===== config.mk =====
export PLATFORM = ihp-sg13g2
export DESIGN_NAME = nfc_po_latch_sequencer
export DESIGN_NICKNAME = d
export VERILOG_FILES = /design/src/rtl/nfc_po_latch_sequencer.sv
export SDC_FILE = /design/constraint.sdc
export NUM_CORES = 1
export LEC_CHECK = 0
export ABC_AREA = 0
export BUFFER_PORTS_ARGS = -buffer_cell sg13g2_buf_1
export CAP_MARGIN = 20
export CORE_MARGIN = 20
export CORE_UTILIZATION = 56
export DETAILED_ROUTE_END_ITERATION = 10
export PLACE_DENSITY = 0.9
export SETUP_SLACK_MARGIN = 0.2
export SLEW_MARGIN = 10
export SYNTH_ARGS = -nofsm -noshare
export SYNTH_HDL_FRONTEND = slang
export SYNTH_SLANG_ARGS = --single-unit

===== constraint.sdc =====
create_clock -name iSystemClock -period 1.8 [get_ports iSystemClock]
set_clock_uncertainty 0.05 [all_clocks]
set_input_delay 0.36 -clock iSystemClock [delete_from_list [all_inputs] [get_ports iSystemClock]]
set_output_delay 0.36 -clock iSystemClock [all_outputs]
set_load 0.005 [all_outputs]

===== src/rtl/nfc_po_latch_sequencer.sv =====
// nfc_po_latch_sequencer
//   Drives the SDR physical-output vectors for NAND command latch, address
//   latch and data-input cycles. One byte is accepted per valid/ready
//   handshake. The block then walks it through setup, WE-low, WE-high and
//   optional hold phases. Phase lengths are set in system-clock cycles.
//
// Ports
//   iSystemClock, iModuleResetN       clock, async active-low reset
//   iTargetWay[NumberOfWays]          way select (multi-hot = broadcast)
//   iCmdValid/iCmdType/iCmdData/iCmdLast, oCmdReady   request handshake
//   oBusy                             sequencing or session open
//   oPO_*                             per-cycle vectors to the ODDR stage
//   oDQOutEnable, oDQSOutEnable       pad driver enables
//
// state  | meaning
// IDLE   | ready for a byte; a session (CE low) may still be open
// SETUP  | CE/CLE/ALE/DQ driven, WE high (tCLS/tALS/tDS)
// WLOW   | WE low (tWP)
// WHIGH  | WE high, data held (tWH/tDH)
// HOLD   | last byte done, outputs held before CE release (tCH)
// CLOSE  | one CE-high gap before switching to a different way
module nfc_po_latch_sequencer #(
  parameter int NumberOfWays = 4,
  parameter int SetupCycles  = 1,
  parameter int WPCycles     = 2,
  parameter int WHCycles     = 2,
  parameter int HoldCycles   = 1
) (
  input  logic                      iSystemClock,
  input  logic                      iModuleResetN,
  input  logic [NumberOfWays-1:0]   iTargetWay,
  input  logic                      iCmdValid,
  input  logic [1:0]                iCmdType,
  input  logic [7:0]                iCmdData,
  input  logic                      iCmdLast,
  output logic                      oCmdReady,
  output logic                      oBusy,
  output logic [2*NumberOfWays-1:0] oPO_ChipEnable,
  output logic [3:0]                oPO_WriteEnable,
  output logic [3:0]                oPO_ReadEnable,
  output logic [3:0]                oPO_AddressLatchEnable,
  output logic [3:0]                oPO_CommandLatchEnable,
  output logic [31:0]               oPO_DQ,
  output logic [7:0]                oPO_DQStrobe,
  output logic                      oDQOutEnable,
  output logic                      oDQSOutEnable
);

  localparam int Max1   = (SetupCycles > WPCycles) ? SetupCycles : WPCycles;
  localparam int Max2   = (WHCycles > HoldCycles) ? WHCycles : HoldCycles;
  localparam int MaxCyc = (Max1 > Max2) ? Max1 : Max2;
  localparam int CntW   = (MaxCyc > 1) ? $clog2(MaxCyc) : 1;

  // Counter holds "cycles remaining minus one" so a phase ends at zero.
  localparam logic [CntW-1:0] CntSetup = CntW'(SetupCycles - 1);
  localparam logic [CntW-1:0] CntWp    = CntW'(WPCycles - 1);
  localparam logic [CntW-1:0] CntWh    = CntW'(WHCycles - 1);
  localparam logic [CntW-1:0] CntHold  = CntW'(HoldCycles - 1);

  typedef enum logic [2:0] {
    S_IDLE, S_SETUP, S_WLOW, S_WHIGH, S_HOLD, S_CLOSE
  } state_t;

  state_t                  r_state, w_state_nxt;
  logic [CntW-1:0]         r_cnt, w_cnt_nxt;
  logic [1:0]              r_type, w_type_nxt;
  logic [7:0]              r_byte, w_byte_nxt;
  logic [NumberOfWays-1:0] r_way_req, w_way_req_nxt;
  logic                    r_last, w_last_nxt;
  logic                    r_pend, w_pend_nxt;
  logic                    r_sess, w_sess_nxt;
  logic [NumberOfWays-1:0] r_sess_way, w_sess_way_nxt;

  logic [NumberOfWays-1:0] r_ce_n, w_ce_n_nxt;
  logic                    r_we_n, w_we_n_nxt;
  logic                    r_cle, w_cle_nxt;
  logic                    r_ale, w_ale_nxt;
  logic [7:0]              r_dq, w_dq_nxt;
  logic                    r_dqoe, w_dqoe_nxt;
  logic                    r_ready, w_ready_nxt;
  logic                    r_busy, w_busy_nxt;

  // A bus cycle starts either straight from IDLE (live request) or after
  // the way-change gap (request latched earlier).
  logic                    w_setup_en;
  logic [1:0]              w_src_type;
  logic [7:0]              w_src_byte;
  logic [NumberOfWays-1:0] w_src_way;

  assign w_src_type = (r_state == S_CLOSE) ? r_type    : iCmdType;
  assign w_src_byte = (r_state == S_CLOSE) ? r_byte    : iCmdData;
  assign w_src_way  = (r_state == S_CLOSE) ? r_way_req : iTargetWay;

  always_comb begin
    w_state_nxt    = r_state;
    w_cnt_nxt      = r_cnt;
    w_type_nxt     = r_type;
    w_byte_nxt     = r_byte;
    w_way_req_nxt  = r_way_req;
    w_last_nxt     = r_last;
    w_pend_nxt     = r_pend;
    w_sess_nxt     = r_sess;
    w_sess_way_nxt = r_sess_way;
    w_ce_n_nxt     = r_ce_n;
    w_we_n_nxt     = r_we_n;
    w_cle_nxt      = r_cle;
    w_ale_nxt      = r_ale;
    w_dq_nxt       = r_dq;
    w_dqoe_nxt     = r_dqoe;
    w_setup_en     = 1'b0;

    case (r_state)
      S_IDLE: begin
        if (iCmdValid) begin
          w_type_nxt    = iCmdType;
          w_byte_nxt    = iCmdData;
          w_way_req_nxt = iTargetWay;
          w_last_nxt    = iCmdLast;
          if (iCmdType == 2'b11) begin
            // Reserved type: no bus cycle, but may close an open session.
            if (iCmdLast && r_sess) begin
              w_state_nxt = S_HOLD;
              w_cnt_nxt   = CntHold;
            end
          end else if (r_sess && (iTargetWay != r_sess_way)) begin
            w_state_nxt = S_HOLD;
            w_cnt_nxt   = CntHold;
            w_pend_nxt  = 1'b1;
          end else begin
            w_setup_en = 1'b1;
          end
        end
      end
      S_SETUP: begin
        if (r_cnt == '0) begin
          w_state_nxt = S_WLOW;
          w_cnt_nxt   = CntWp;
          w_we_n_nxt  = 1'b0;
        end else begin
          w_cnt_nxt = r_cnt - 1'b1;
        end
      end
      S_WLOW: begin
        if (r_cnt == '0) begin
          w_state_nxt = S_WHIGH;
          w_cnt_nxt   = CntWh;
          w_we_n_nxt  = 1'b1;
        end else begin
          w_cnt_nxt = r_cnt - 1'b1;
        end
      end
      S_WHIGH: begin
        if (r_cnt == '0) begin
          if (r_last) begin
            w_state_nxt = S_HOLD;
            w_cnt_nxt   = CntHold;
          end else begin
            // Session stays open: CE and DQ remain, latch enables drop.
            w_state_nxt = S_IDLE;
            w_cle_nxt   = 1'b0;
            w_ale_nxt   = 1'b0;
          end
        end else begin
          w_cnt_nxt = r_cnt - 1'b1;
        end
      end
      S_HOLD: begin
        if (r_cnt == '0) begin
          w_ce_n_nxt  = '1;
          w_cle_nxt   = 1'b0;
          w_ale_nxt   = 1'b0;
          w_dqoe_nxt  = 1'b0;
          w_sess_nxt  = 1'b0;
          w_state_nxt = r_pend ? S_CLOSE : S_IDLE;
        end else begin
          w_cnt_nxt = r_cnt - 1'b1;
        end
      end
      S_CLOSE: begin
        w_pend_nxt = 1'b0;
        w_setup_en = 1'b1;
      end
      default: w_state_nxt = S_IDLE;
    endcase

    if (w_setup_en) begin
      w_state_nxt    = S_SETUP;
      w_cnt_nxt      = CntSetup;
      w_sess_nxt     = 1'b1;
      w_sess_way_nxt = w_src_way;
      w_ce_n_nxt     = ~w_src_way;
      w_cle_nxt      = (w_src_type == 2'b00);
      w_ale_nxt      = (w_src_type == 2'b01);
      w_dq_nxt       = w_src_byte;
      w_dqoe_nxt     = 1'b1;
      w_we_n_nxt     = 1'b1;
    end

    w_ready_nxt = (w_state_nxt == S_IDLE);
    w_busy_nxt  = (w_state_nxt != S_IDLE) || w_sess_nxt;
  end

  always_ff @(posedge iSystemClock or negedge iModuleResetN) begin
    if (!iModuleResetN) begin
      r_state    <= S_IDLE;
      r_cnt      <= '0;
      r_type     <= 2'b00;
      r_byte     <= 8'h00;
      r_way_req  <= '0;
      r_last     <= 1'b0;
      r_pend     <= 1'b0;
      r_sess     <= 1'b0;
      r_sess_way <= '0;
      r_ce_n     <= '1;
      r_we_n     <= 1'b1;
      r_cle      <= 1'b0;
      r_ale      <= 1'b0;
      r_dq       <= 8'h00;
      r_dqoe     <= 1'b0;
      r_ready    <= 1'b1;
      r_busy     <= 1'b0;
    end else begin
      r_state    <= w_state_nxt;
      r_cnt      <= w_cnt_nxt;
      r_type     <= w_type_nxt;
      r_byte     <= w_byte_nxt;
      r_way_req  <= w_way_req_nxt;
      r_last     <= w_last_nxt;
      r_pend     <= w_pend_nxt;
      r_sess     <= w_sess_nxt;
      r_sess_way <= w_sess_way_nxt;
      r_ce_n     <= w_ce_n_nxt;
      r_we_n     <= w_we_n_nxt;
      r_cle      <= w_cle_nxt;
      r_ale      <= w_ale_nxt;
      r_dq       <= w_dq_nxt;
      r_dqoe     <= w_dqoe_nxt;
      r_ready    <= w_ready_nxt;
      r_busy     <= w_busy_nxt;
    end
  end

  assign oCmdReady              = r_ready;
  assign oBusy                  = r_busy;
  assign oPO_ChipEnable         = {r_ce_n, r_ce_n};
  assign oPO_WriteEnable        = {4{r_we_n}};
  assign oPO_ReadEnable         = 4'hF;
  assign oPO_AddressLatchEnable = {4{r_ale}};
  assign oPO_CommandLatchEnable = {4{r_cle}};
  assign oPO_DQ                 = {8'h00, r_dq, 8'h00, r_dq};
  assign oPO_DQStrobe           = 8'h00;
  assign oDQOutEnable           = r_dqoe;
  assign oDQSOutEnable          = 1'b0;

endmodule


Word level (Yosys, flattened, before mapping)
Index checks and enable logic that the tools add are counted.

cells by class
  reductions and logical operators = 20
  add/sub/neg operators = 1
  equality and inequality tests = 20
  bitwise gates (word level) = 1
  mux-type cells = 48

operators with widths
  kind                count
  $mux 3              11
  $mux 1              25
  $ne 3x3->1 const B  6
  $pmux 3 s6          1
  $mux 4              4
  $reduce_and 4->1    3
  $reduce_bool 3->1   3
  $mux 8              1
  $ne 4x4->1 const B  2
  $pmux 1 s2          4
  $eq 3x2->1 const B  2
  $eq 3x3->1 const B  2
  $logic_not 3->1     2
  $ne 2x2->1 const B  3
  $ne 4x4->1          1
  $not 4->4           1
  $reduce_and 2->1    2
  $reduce_bool 2->1   2
  $reduce_bool 4->1   1
  $reduce_or 2->1     2
  $eq 3x1->1 const B  1
  $pmux 1 s3          1
  $reduce_and 3->1    1
  $eq 2x1->1 const B  1
  other kinds (7)     8

storage, ports and cells
  output and inout bits = 68
  register bits after elaboration = 43
  input port bits = 18
  logic and storage cells = 107

Logic depth before layout (Yosys ltp)
Gate-level depths: netlist of the first run.

  depth after elaboration = 9
  depth in mapped cells = 7
  gate-level depth less buffers = 5

Worst setup path before layout of the first run
Ideal clock, no wire load.

  kind = input to register
  start point = in iTargetWay[3]
  end point = reg r_sess_way[0]
  setup time = 0.125 ns
  buffers on the path = 2
  slack = 0.589 ns
  cell stages on the path = 7
  required time = 1.625 ns
  data arrival time = 1.037 ns
  path through = xnor2_1 > nand4_1 > a21oi_2 > nor2_2 > buf_8 > buf_16 > a21oi_2

between the ends
  word-level cells in the longest chain between the ends = 6

ends and longest elaborated chain
  item                    RTL line  source
  start: declaration      31        input logic [NumberOfWays-1:0] iTargetWay,
  $ne 4x4->1              125       end else if (r_sess && (iTargetWay != r_sess_way)) begin
  $logic_and 1x1->1       125
  $mux 1                  125
  $mux 1                  119       if (iCmdType == 2'b11) begin
  $mux 1                  114       if (iCmdValid) begin
  $pmux 1 s2              112       case (r_state)
  end signal: assignment  231       r_sess_way <= w_sess_way_nxt;
  end: declaration        72        logic [NumberOfWays-1:0] r_sess_way, w_sess_way_nxt;

Every way passes these cells.
A chain may end at the register's enable or synchronous reset.

Worst setup path after layout of the first run
  start point = reg r_sess_way[0]
  end point = reg r_dq[0]

between the ends
  word-level cells in the longest chain between the ends = 6

ends and longest elaborated chain
  item                    RTL line  source
  $ne 4x4->1              125
  $logic_and 1x1->1       125
  $mux 1                  125
  $mux 1                  119
  $mux 1                  114
  $pmux 1 s2              112
  end signal: assignment  236       r_dq <= w_dq_nxt;
  end: declaration        78        logic [7:0] r_dq, w_dq_nxt;

Every way passes these cells.

==> results of run 1 <==
[per-layer routing]
metal / part of all wire, % / global-route usage, % / vias up
Metal5: 0 / 0 / -
Metal4: 3.1 / 0 / 0
Metal3: 42 / 10.6 / 49
Metal2: 54 / 18.2 / 726
Metal1: - / - / 888
[layout make-up]
| cell class | instances | area (µm²) | area share, % |
|---|---|---|---|
| Timing Repair Buffer | 74 | 546 | 11.7 |
| Clock inverter | 5 | 27.2 | 0.583 |
| Sequential cell | 43 | 2110 | 45.1 |
| Multi-Input combinational cell | 125 | 1560 | 33.3 |
| Clock buffer | 9 | 131 | 2.80 |
| Tie cell | 29 | 210 | 4.51 |
| Inverter | 17 | 92.5 | 1.98 |
[registers in the layout, indices dropped and copies added, names as in the netlist]
| name | flops |
|---|---|
| r_ale | 1 |
| oBusy | 1 |
| r_type | 2 |
| r_we_n | 1 |
| r_pend | 1 |
| r_dq | 8 |
| oDQOutEnable | 1 |
| r_cnt | 1 |
| oCmdReady | 1 |
| r_ce_n | 4 |
| r_way_req | 4 |
| r_byte | 8 |
| r_last | 1 |
| r_state | 3 |
| r_cle | 1 |
| r_sess_way | 4 |
| r_sess | 1 |
[cell usage in the layout, fill, tap and decap left out, drive strengths merged, types with 8 or more instances in the layout]
cell and n:
a21oi 17, dfrbpq 43, nand3 8, o21ai 9, mux2 37, tielo 25
buf 83, inv 22, nand2 14
[per-stage QoR]
step                instance area, µm²  worst slack, ps
finish                            4670              459
global route                      4670              358
CTS                               4670              458
detailed placement                4510              215
global placement                  4510              283
floorplan                         4490              589
[how the worst max path moves through the flow]
stage                              from            end  slack [ps]  cells after the start
final                     r_sess_way[0]        r_dq[0]         460                      6
after CTS                 r_sess_way[0]        r_dq[0]         460                      6
after floorplan           iTargetWay[3]  r_sess_way[0]         590                      7
after global routing      r_sess_way[0]        r_dq[0]         360                      6
after detailed placement  iTargetWay[0]        r_dq[0]         220                      7
after global placement    iTargetWay[3]        r_dq[1]         280                      7
[worst reg2reg max path, stage by stage, from the launching register on]
cell	delay (ps)
dfrbpq_1	220
xnor2_1	120
nand4_1	200
a21oi_2	190
nor2_2	140
buf_2	160
mux2_1	150
[report_power, final]
part / internal (mW) / switching [mW]
registers: 1.93 / 0.202
clock network: 0.192 / 0.211
logic: 0.563 / 0.550
[logic make-up (layout without fill, tap and decap cells)]
| family | count (synthesis) | in the layout | share of synthesized area (%) |
|---|---|---|---|
| xor+xnor | 5 | 5 | 1.69 |
| flops | 43 | 43 | 49.0 |
| other cells | 2 | 29 | 0.338 |
| mux | 37 | 37 | 15.6 |
| compound gates | 28 | 28 | 7.18 |
| buf+inv | 81 | 105 | 14.4 |
| simple gates | 55 | 55 | 11.7 |
==> results.json, run 1 <==
{
  "power_density_nw_per_um2": 781,
  "tapCellCount": 0,
  "wl_metal2_um": 4290,
  "die_area_um2": 16300,
  "dp.cells": 288,
  "wl_um": 7890,
  "numClockSinks": 43,
  "grt_usage_pct": 6.97,
  "htree_num_levels": 3,
  "grt_pass1_vias": 1788,
  "holdPathStages": 2,
  "startpoint_type": "flop",
  "io_pins": 86,
  "hold_path_class": "reg -> reg",
  "clockBufferDepth": 2,
  "die_h_um": 128,
  "grt_max_degree": 9,
  "dieWidth_um": 128,
  "synthTopCellsByArea": "dfrbpq_1, mux2_1, buf_1",
  "clock.fmax_ghz": 0.746,
  "drv_fanout": 0,
  "r2r-end": "r_dq[0]",
  "slew_headroom_pct": 85.6,
  "crit_buf_inv": 1,
  "stdcell_count": 302,
  "whs_ps": 264,
  "path_cells": "xnor2_1 -> nand4_1 -> a21oi_2 -> nor2_2 -> buf_2 -> mux2_1",
  "ys_types": 31,
  "reg2reg_from": "r_sess_way[0]",
  "netlist.area_leader.share_pct": 49.0,
  "syn_area_um2": 4300,
  "slew_viol_final": 0,
  "status": "finished clean",
  "metal3_length_um": 3350,
  "finalSetupViolCount": 0,
  "path_delay_family": "simple AND/OR/NAND/NOR gates",
  "peakVddDrop_v": 0.00363,
  "post-route-util_pct": 64.3,
  "worstPathMaxFanout": 8,
  "worstPathRequired_ps": 1860,
  "place.gp.congestion": 0.525,
  "synthTopCellsByCount": "buf_1, dfrbpq_1, mux2_1",
  "initial_core_util_pct": 59.1,
  "criticalPathCategory": "reg -> reg",
  "worst_pin_slew_ps": 360,
  "vias": 1663,
  "leakage_nw": 186,
  "cts_buffers": 9,
  "antenna_left": 0,
  "rsz0062_at_grt": "no",
  "drive_gt1_share_pct": 7.62,
  "whs_endpoint": "r_ce_n[1]",
  "drv_cap": 0,
  "grt_antenna_before_repair": 0,
  "grt_pass1_wl_um": 12200,
  "first_pass_iters": 4,
  "fillers": 366,
  "vias_per_cell": 5.51,
  "cts_hold_buf": 0,
  "core_area_um2": 7260,
  "drt_iter0_markers": 76,
  "reg2reg_setup_slack_ps": 460,
  "hold_viol": 0,
  "grt-ovfl-total": 0,
  "cts_tree": "done",
  "area_growth_syn_to_layout_pct": 8.70,
  "drcViolationCount": 0,
  "cts-resized-gates": 0,
  "min_from": "r_ce_n[1]",
  "metal4WireLength_um": 245,
  "cts_setup_buffers": 0,
  "yosysWarnings": 1,
  "fin_crit_ps": 1340,
  "synth.most_common_cell": "buf_1",
  "slowest_delay_ps": 220,
  "clkLatencyLatePin_ps": 230,
  "n_antenna_cell": 0,
  "synth_ff_type": "dfrbpq_1",
  "ys_seq_elements": 43,
  "yosysTopAreaCell": "dfrbpq_1",
  "cts-root-buf": "buf_4",
  "wl_per_cell_um": 26.1,
  "cp_slowest_cell": "dfrbpq_1",
  "rr_worst_depth": 6,
  "yosysSeqAreaShare_pct": 49.0,
  "cp.arrival_ps": 1400,
  "tns_ps": 0,
  "dp_hpwl_um": 6580,
  "postSynthAreaPerCell_um2": 17.1,
  "rows": 22,
  "endpoint_kind": "flop",
  "finalPower_mw": 3.65,
  "syn_inst": 251,
  "port_buffers": 56,
  "nets": 317,
  "clk_pin_slew_ps": 50,
  "finalCritPeriodShare_pct": 74.5
}
Note: power is estimated with default switching activity, not from simulation.
==> run 2, diff against run 1 <==
- CORE_UTILIZATION: 56 -> 52
- PLACE_DENSITY: 0.9 -> 0.85
- clock period: 1.8 -> 1.4 ns (I/O delays scaled with it)
==> run 2 against run 1 <==
Routed wire length is 3.5% higher. Core utilization is 2.6 points lower. Highest routed layer unchanged. Total power is 32% higher. Combinational power up 44%. First-iteration DRC count increased by 2.6%. Largest power group unchanged. Critical endpoint is now r_sess_way[0]. Critical path type unchanged.
==> results.json, run 2 (same netlist as run 1, synthesis figures left out) <==
{
  "antenna_left": 0,
  "use_metal4_pct": 0,
  "first_pass_iters": 4,
  "tapCellCount": 0,
  "drv_fanout": 0,
  "clockPowerShare_pct": 10.7,
  "grt_pass1_vias": 1794,
  "grt-ovfl-total": 0,
  "rr_worst_depth": 7,
  "endpoint_kind": "flop",
  "switching_power_mw": 1.28,
  "path_cells": "buf_2 -> nor2_2 -> and3_1 -> o21ai_1 -> buf_1 -> a21oi_1 -> a21oi_2",
  "final_cell_mix": "buf_1, dfrbpq_1, mux2_1",
  "drcViolationCount": 0,
  "cp_slowest_cell": "dfrbpq_1",
  "finalSetupViolCount": 0,
  "wl_um": 8170,
  "leakage_nw": 213,
  "hold_viol": 0,
  "worstPathMaxFanout": 7,
  "numClockSinks": 43,
  "slowest_delay_ps": 190,
  "slew_headroom_pct": 91.2,
  "peakVddDrop_v": 0.00783,
  "io_pins": 86,
  "grt_usage_pct": 6.54,
  "cp.arrival_ps": 1240,
  "worstPathRequired_ps": 1460,
  "status": "finished clean",
  "drive_gt1_share_pct": 12.7,
  "place.gp.congestion": 0.509,
  "cts_buffers": 9,
  "rows": 23,
  "htree_num_levels": 3,
  "cts_tree": "done",
  "startpoint_type": "flop",
  "core_area_um2": 7890,
  "crit_cells": 7,
  "seq_power_share_pct": 56.2,
  "dp.cells": 294,
  "clock.fmax_ghz": 0.845,
  "clkLatencyLatePin_ps": 230,
  "fin_ws_ps": 217,
  "intPower_mw": 3.55,
  "die_area_um2": 17100,
  "stdcell_count": 316,
  "reg_top3": "r_byte: 8 flops, r_dq: 8 flops",
  "dieWidth_um": 131,
  "clk_pin_slew_ps": 40,
  "vias": 1752,
  "finalCritPeriodShare_pct": 84.5,
  "port_buffers": 56,
  "grt_use_metal2_pct": 18.2,
  "grt_max_degree": 9,
  "switching_share_pct": 26.4,
  "die_h_um": 131,
  "nets": 331,
  "area_growth_syn_to_layout_pct": 13.2,
  "grt.busiest_layer": "Metal2",
  "holdPathStages": 2,
  "wl_per_cell_um": 25.9,
  "grt_antenna_before_repair": 0,
  "combPwrFrac_pct": 33.1,
  "slew_viol_final": 0,
  "power_density_nw_per_um2": 993,
  "n_antenna_cell": 0,
  "rsz0062_at_grt": "yes",
  "grt_use_metal3_pct": 9.17,
  "worst_pin_slew_ps": 222,
  "crit_buf_inv": 2,
  "vias_per_cell": 5.54,
  "dp_hpwl_um": 6580,
  "tns_ps": 0,
  "criticalPathCategory": "reg -> reg",
  "hold_path_class": "in -> reg",
  "drt_iter0_markers": 78,
  "initial_core_util_pct": 54.5,
  "dpl_worst_slack_ps": 61.0,
  "clockBufferDepth": 2,
  "final_common_cell": "buf_1",
  "cts-root-buf": "buf_4",
  "path_delay_family": "compound AO/OA/AOI/OAI gates",
  "grt_pass1_wl_um": 12300,
  "fin_crit_ps": 1180,
  "drv_cap": 0
}
## run 2: cell types whose count changed in the layout (fill, tap and decap cells not counted), sizes merged
cell and delta:
buf +14
## run 2: what timing repair did
action / CTS / global route
setup buffers: 6 / 2
hold buffers: 0 / 0
gates cloned: 0 / 0
resized for setup: 4 / 8
pin swaps: 3 / 3
setup endpoints to repair: 21 / 26
## run 2: path summary, 6_finish.rpt
check / slack, ps / endpoint / from
min in group asynchronous: 300 / r_pend / iModuleResetN
min: 200 / r_byte[2] / iCmdData[2]
max: 220 / r_sess_way[0] / r_state[1]
min reg2reg: 240 / oDQOutEnable / oDQOutEnable
max reg2reg: 220 / r_sess_way[0] / r_state[1]
max in group asynchronous: 670 / r_dq[3] / iModuleResetN
## run 2: per-stage QoR
step	power, mW	hold WS [ps]	utilization, %	cell area [µm²]
floorplan	3.82	224	-	4490
global placement	4.18	231	58.2	4590
detailed placement	4.26	234	58.2	4590
CTS	4.81	191	61.1	4820
global route	5.09	180	61.7	4860
finish	4.83	204	61.7	4860
## run 2: power by group through the flow
stage	clock network [mW]	logic [mW]	registers, mW
4_1_cts	0.527	1.57	2.72
6_report	0.517	1.60	2.71
2_1_floorplan	0	1.15	2.67
3_3_place_gp	0	1.47	2.72
5_1_grt	0.565	1.76	2.76
3_5_place_dp	0	1.52	2.74
## run 2: final cells by class
cell class	count	area, µm²
fillers	416	3020
flip-flops and latches	43	2110
tie cells	29	210
multi-input cells	125	1590
clock inverters	5	27.2
repair buffers	88	709
inverters	17	92.5
clock buffers	9	131
## run 2: metal layers
metal | vias up | routed length, µm | part of all wire, %
Metal1 | 918 | - | -
Metal2 | 803 | 4890 | 60
Metal3 | 31 | 3130 | 38
Metal4 | 0 | 148 | 1.8
Metal5 | - | 0 | 0
==> run 3, diff against run 2 <==
- CORE_UTILIZATION: 52 -> 47
- PLACE_DENSITY: 0.85 -> 0.81
- clock period: 1.4 -> 1 ns (I/O delays scaled with it)
==> run 3 against run 2 <==
The run now ends with negative setup slack unresolved. Cell area grew 11%. Setup slack lost 360 ps. First-iteration DRC count shrank 12%. Flip-flop and latch count is the same. Sequential share of layout area shrank 3.5 points. Count of clock-buffer cells in the layout is the same. Core utilization grew 0.79 points. Final cell count grew 10%. Clock power grew 43%. Global-route usage grew 0.37 points. Critical endpoint is now r_state[0]. Largest cell class unchanged.
==> results.json, run 3 (same netlist as run 1, synthesis figures left out) <==
{
  "rr_worst_depth": 8,
  "dp.cells": 321,
  "hold_path_class": "in -> reg",
  "reg_top3": "r_byte: 8 flops, r_dq: 8 flops",
  "seq_power_share_pct": 52.9,
  "worst_pin_slew_ps": 170,
  "clockPowerShare_pct": 9.9,
  "clockBufferDepth": 2,
  "cts-root-buf": "buf_4",
  "die_area_um2": 18400,
  "rsz0062_at_grt": "yes",
  "fin_ws_ps": -146,
  "grt_pass1_vias": 1914,
  "cts_hold_buf": 0,
  "drive_gt1_share_pct": 31.5,
  "whs_endpoint": "r_byte[3]",
  "drv_fanout": 0,
  "final_cell_mix": "buf_1, buf_2, mux2_1",
  "area_growth_syn_to_layout_pct": 25.3,
  "dp_hpwl_um": 6900,
  "nets": 364,
  "fin_crit_ps": 1150,
  "antenna_left": 0,
  "startpoint_type": "flop",
  "clock.fmax_ghz": 0.873,
  "clk_pin_slew_ps": 50,
  "finalPower_mw": 7.45,
  "tns_ps": -2150,
  "status": "finished, violations left",
  "rows": 24,
  "metal3_length_um": 3880,
  "final_common_cell": "buf_1",
  "slew_headroom_pct": 93.2,
  "wl_metal2_um": 4920,
  "initial_core_util_pct": 49.8,
  "finalSetupViolCount": 24,
  "tapCellCount": 0,
  "violations": "negative setup slack",
  "reg2reg_setup_slack_ps": -150,
  "power_density_nw_per_um2": 1380,
  "die_h_um": 136,
  "grt_antenna_before_repair": 0,
  "switching_share_pct": 26.2,
  "numClockSinks": 43,
  "htree_num_levels": 3,
  "port_buffers": 56,
  "switching_power_mw": 1.95,
  "combPwrFrac_pct": 37.2,
  "leakage_nw": 240,
  "first_pass_iters": 4,
  "finalCritPeriodShare_pct": 115,
  "hold_viol": 0,
  "clkLatencyLatePin_ps": 230,
  "wl_per_cell_um": 26.2,
  "cts_tree": "done",
  "n_antenna_cell": 0,
  "worstPathRequired_ps": 1070,
  "criticalPathCategory": "reg -> reg",
  "grt_pass1_wl_um": 13400,
  "reg2reg_from": "r_sess_way[0]",
  "r2r-end": "r_state[0]",
  "worstPathMaxFanout": 3,
  "metal4WireLength_um": 332,
  "place.gp.congestion": 0.502,
  "grt_max_degree": 9,
  "drt_iter0_markers": 69,
  "drcViolationCount": 0,
  "cts_buffers": 9,
  "holdPathStages": 2,
  "cp.arrival_ps": 1220,
  "wl_um": 9130,
  "io_pins": 86,
  "peakVddDrop_v": 0.0124,
  "grt-ovfl-total": 0,
  "vias": 1862,
  "min_from": "iCmdData[3]",
  "core_area_um2": 8620,
  "dieWidth_um": 136,
  "grt_usage_pct": 6.91,
  "slew_viol_final": 0,
  "vias_per_cell": 5.34,
  "stdcell_count": 349,
  "drv_cap": 0,
  "intPower_mw": 5.50,
  "whs_ps": 123,
  "endpoint_kind": "flop"
}
==> run 3: cell count changes in the layout (fill, tap and decap cells not counted), sizes merged <==
| cell | change |
|---|---|
| buf | +33 |
==> run 3: worst max-delay path by stage <==
stage | from | endpoint | slack, ps | depth (start not counted)
floorplan | iTargetWay[1] | r_sess_way[0] | -40 | 7
global placement | iTargetWay[0] | r_cle | -140 | 8
detailed placement | iTargetWay[0] | r_cle | -210 | 8
CTS | r_sess_way[1] | r_cle | -100 | 7
global route | r_sess_way[0] | r_state[0] | -190 | 8
finish | r_sess_way[0] | r_state[0] | -150 | 8
==> run 3: area by class of cell <==
type	instances	area, µm²
tie	29	210
fill	435	3240
timing repair buffer	121	1160
multi-input combinational	125	1610
sequential	43	2140
clock inverter	5	27.2
clock buffer	9	131
inverter	17	103
==> run 3: timing repair <==
item / CTS / global route
pin swaps: 12 / 13
resized for setup: 41 / 43
endpoints found under the setup margin: 64 / 80
setup buffers: 6 / 8
hold endpoints to repair: 0 / 0
==> run 3: worst max-delay path, cell delays in order (launching register included) <==
cell      delay, ps
dfrbpq_2        200
xnor2_1         120
nand4_1          90
a21oi_2          80
buf_2           100
buf_1            70
nor4_2          180
buf_1           110
inv_1            30
==> run 3: power groups by stage <==
| stage | clock network (mW) | logic (mW) | registers (mW) |
|---|---|---|---|
| 6_report | 0.737 | 2.77 | 3.94 |
| 5_1_grt | 0.818 | 3.01 | 4.02 |
| 4_1_cts | 0.752 | 2.43 | 3.91 |
| 3_5_place_dp | 0 | 2.21 | 3.88 |
| 3_3_place_gp | 0 | 2.13 | 3.86 |
| 2_1_floorplan | 0 | 1.62 | 3.74 |
==> run 3: stage by stage <==
step | util (%) | cell area [µm²] | setup slack (ps)
final | 62.4 | 5380 | -146
after global routing | 62.4 | 5380 | -193
after CTS | 60.1 | 5180 | -99.8
after detailed placement | 55.9 | 4820 | -212
after global placement | 55.9 | 4820 | -144
after floorplan | - | 4500 | -37.7
==> run 3: per-layer routing <==
layer | vias up | part of all wire, % | track usage [%]
Metal3 | 54 | 42 | 10.4
Metal4 | 0 | 3.6 | 0.182
Metal2 | 830 | 54 | 18.0
Metal5 | - | 0 | 0
Metal1 | 978 | - | -
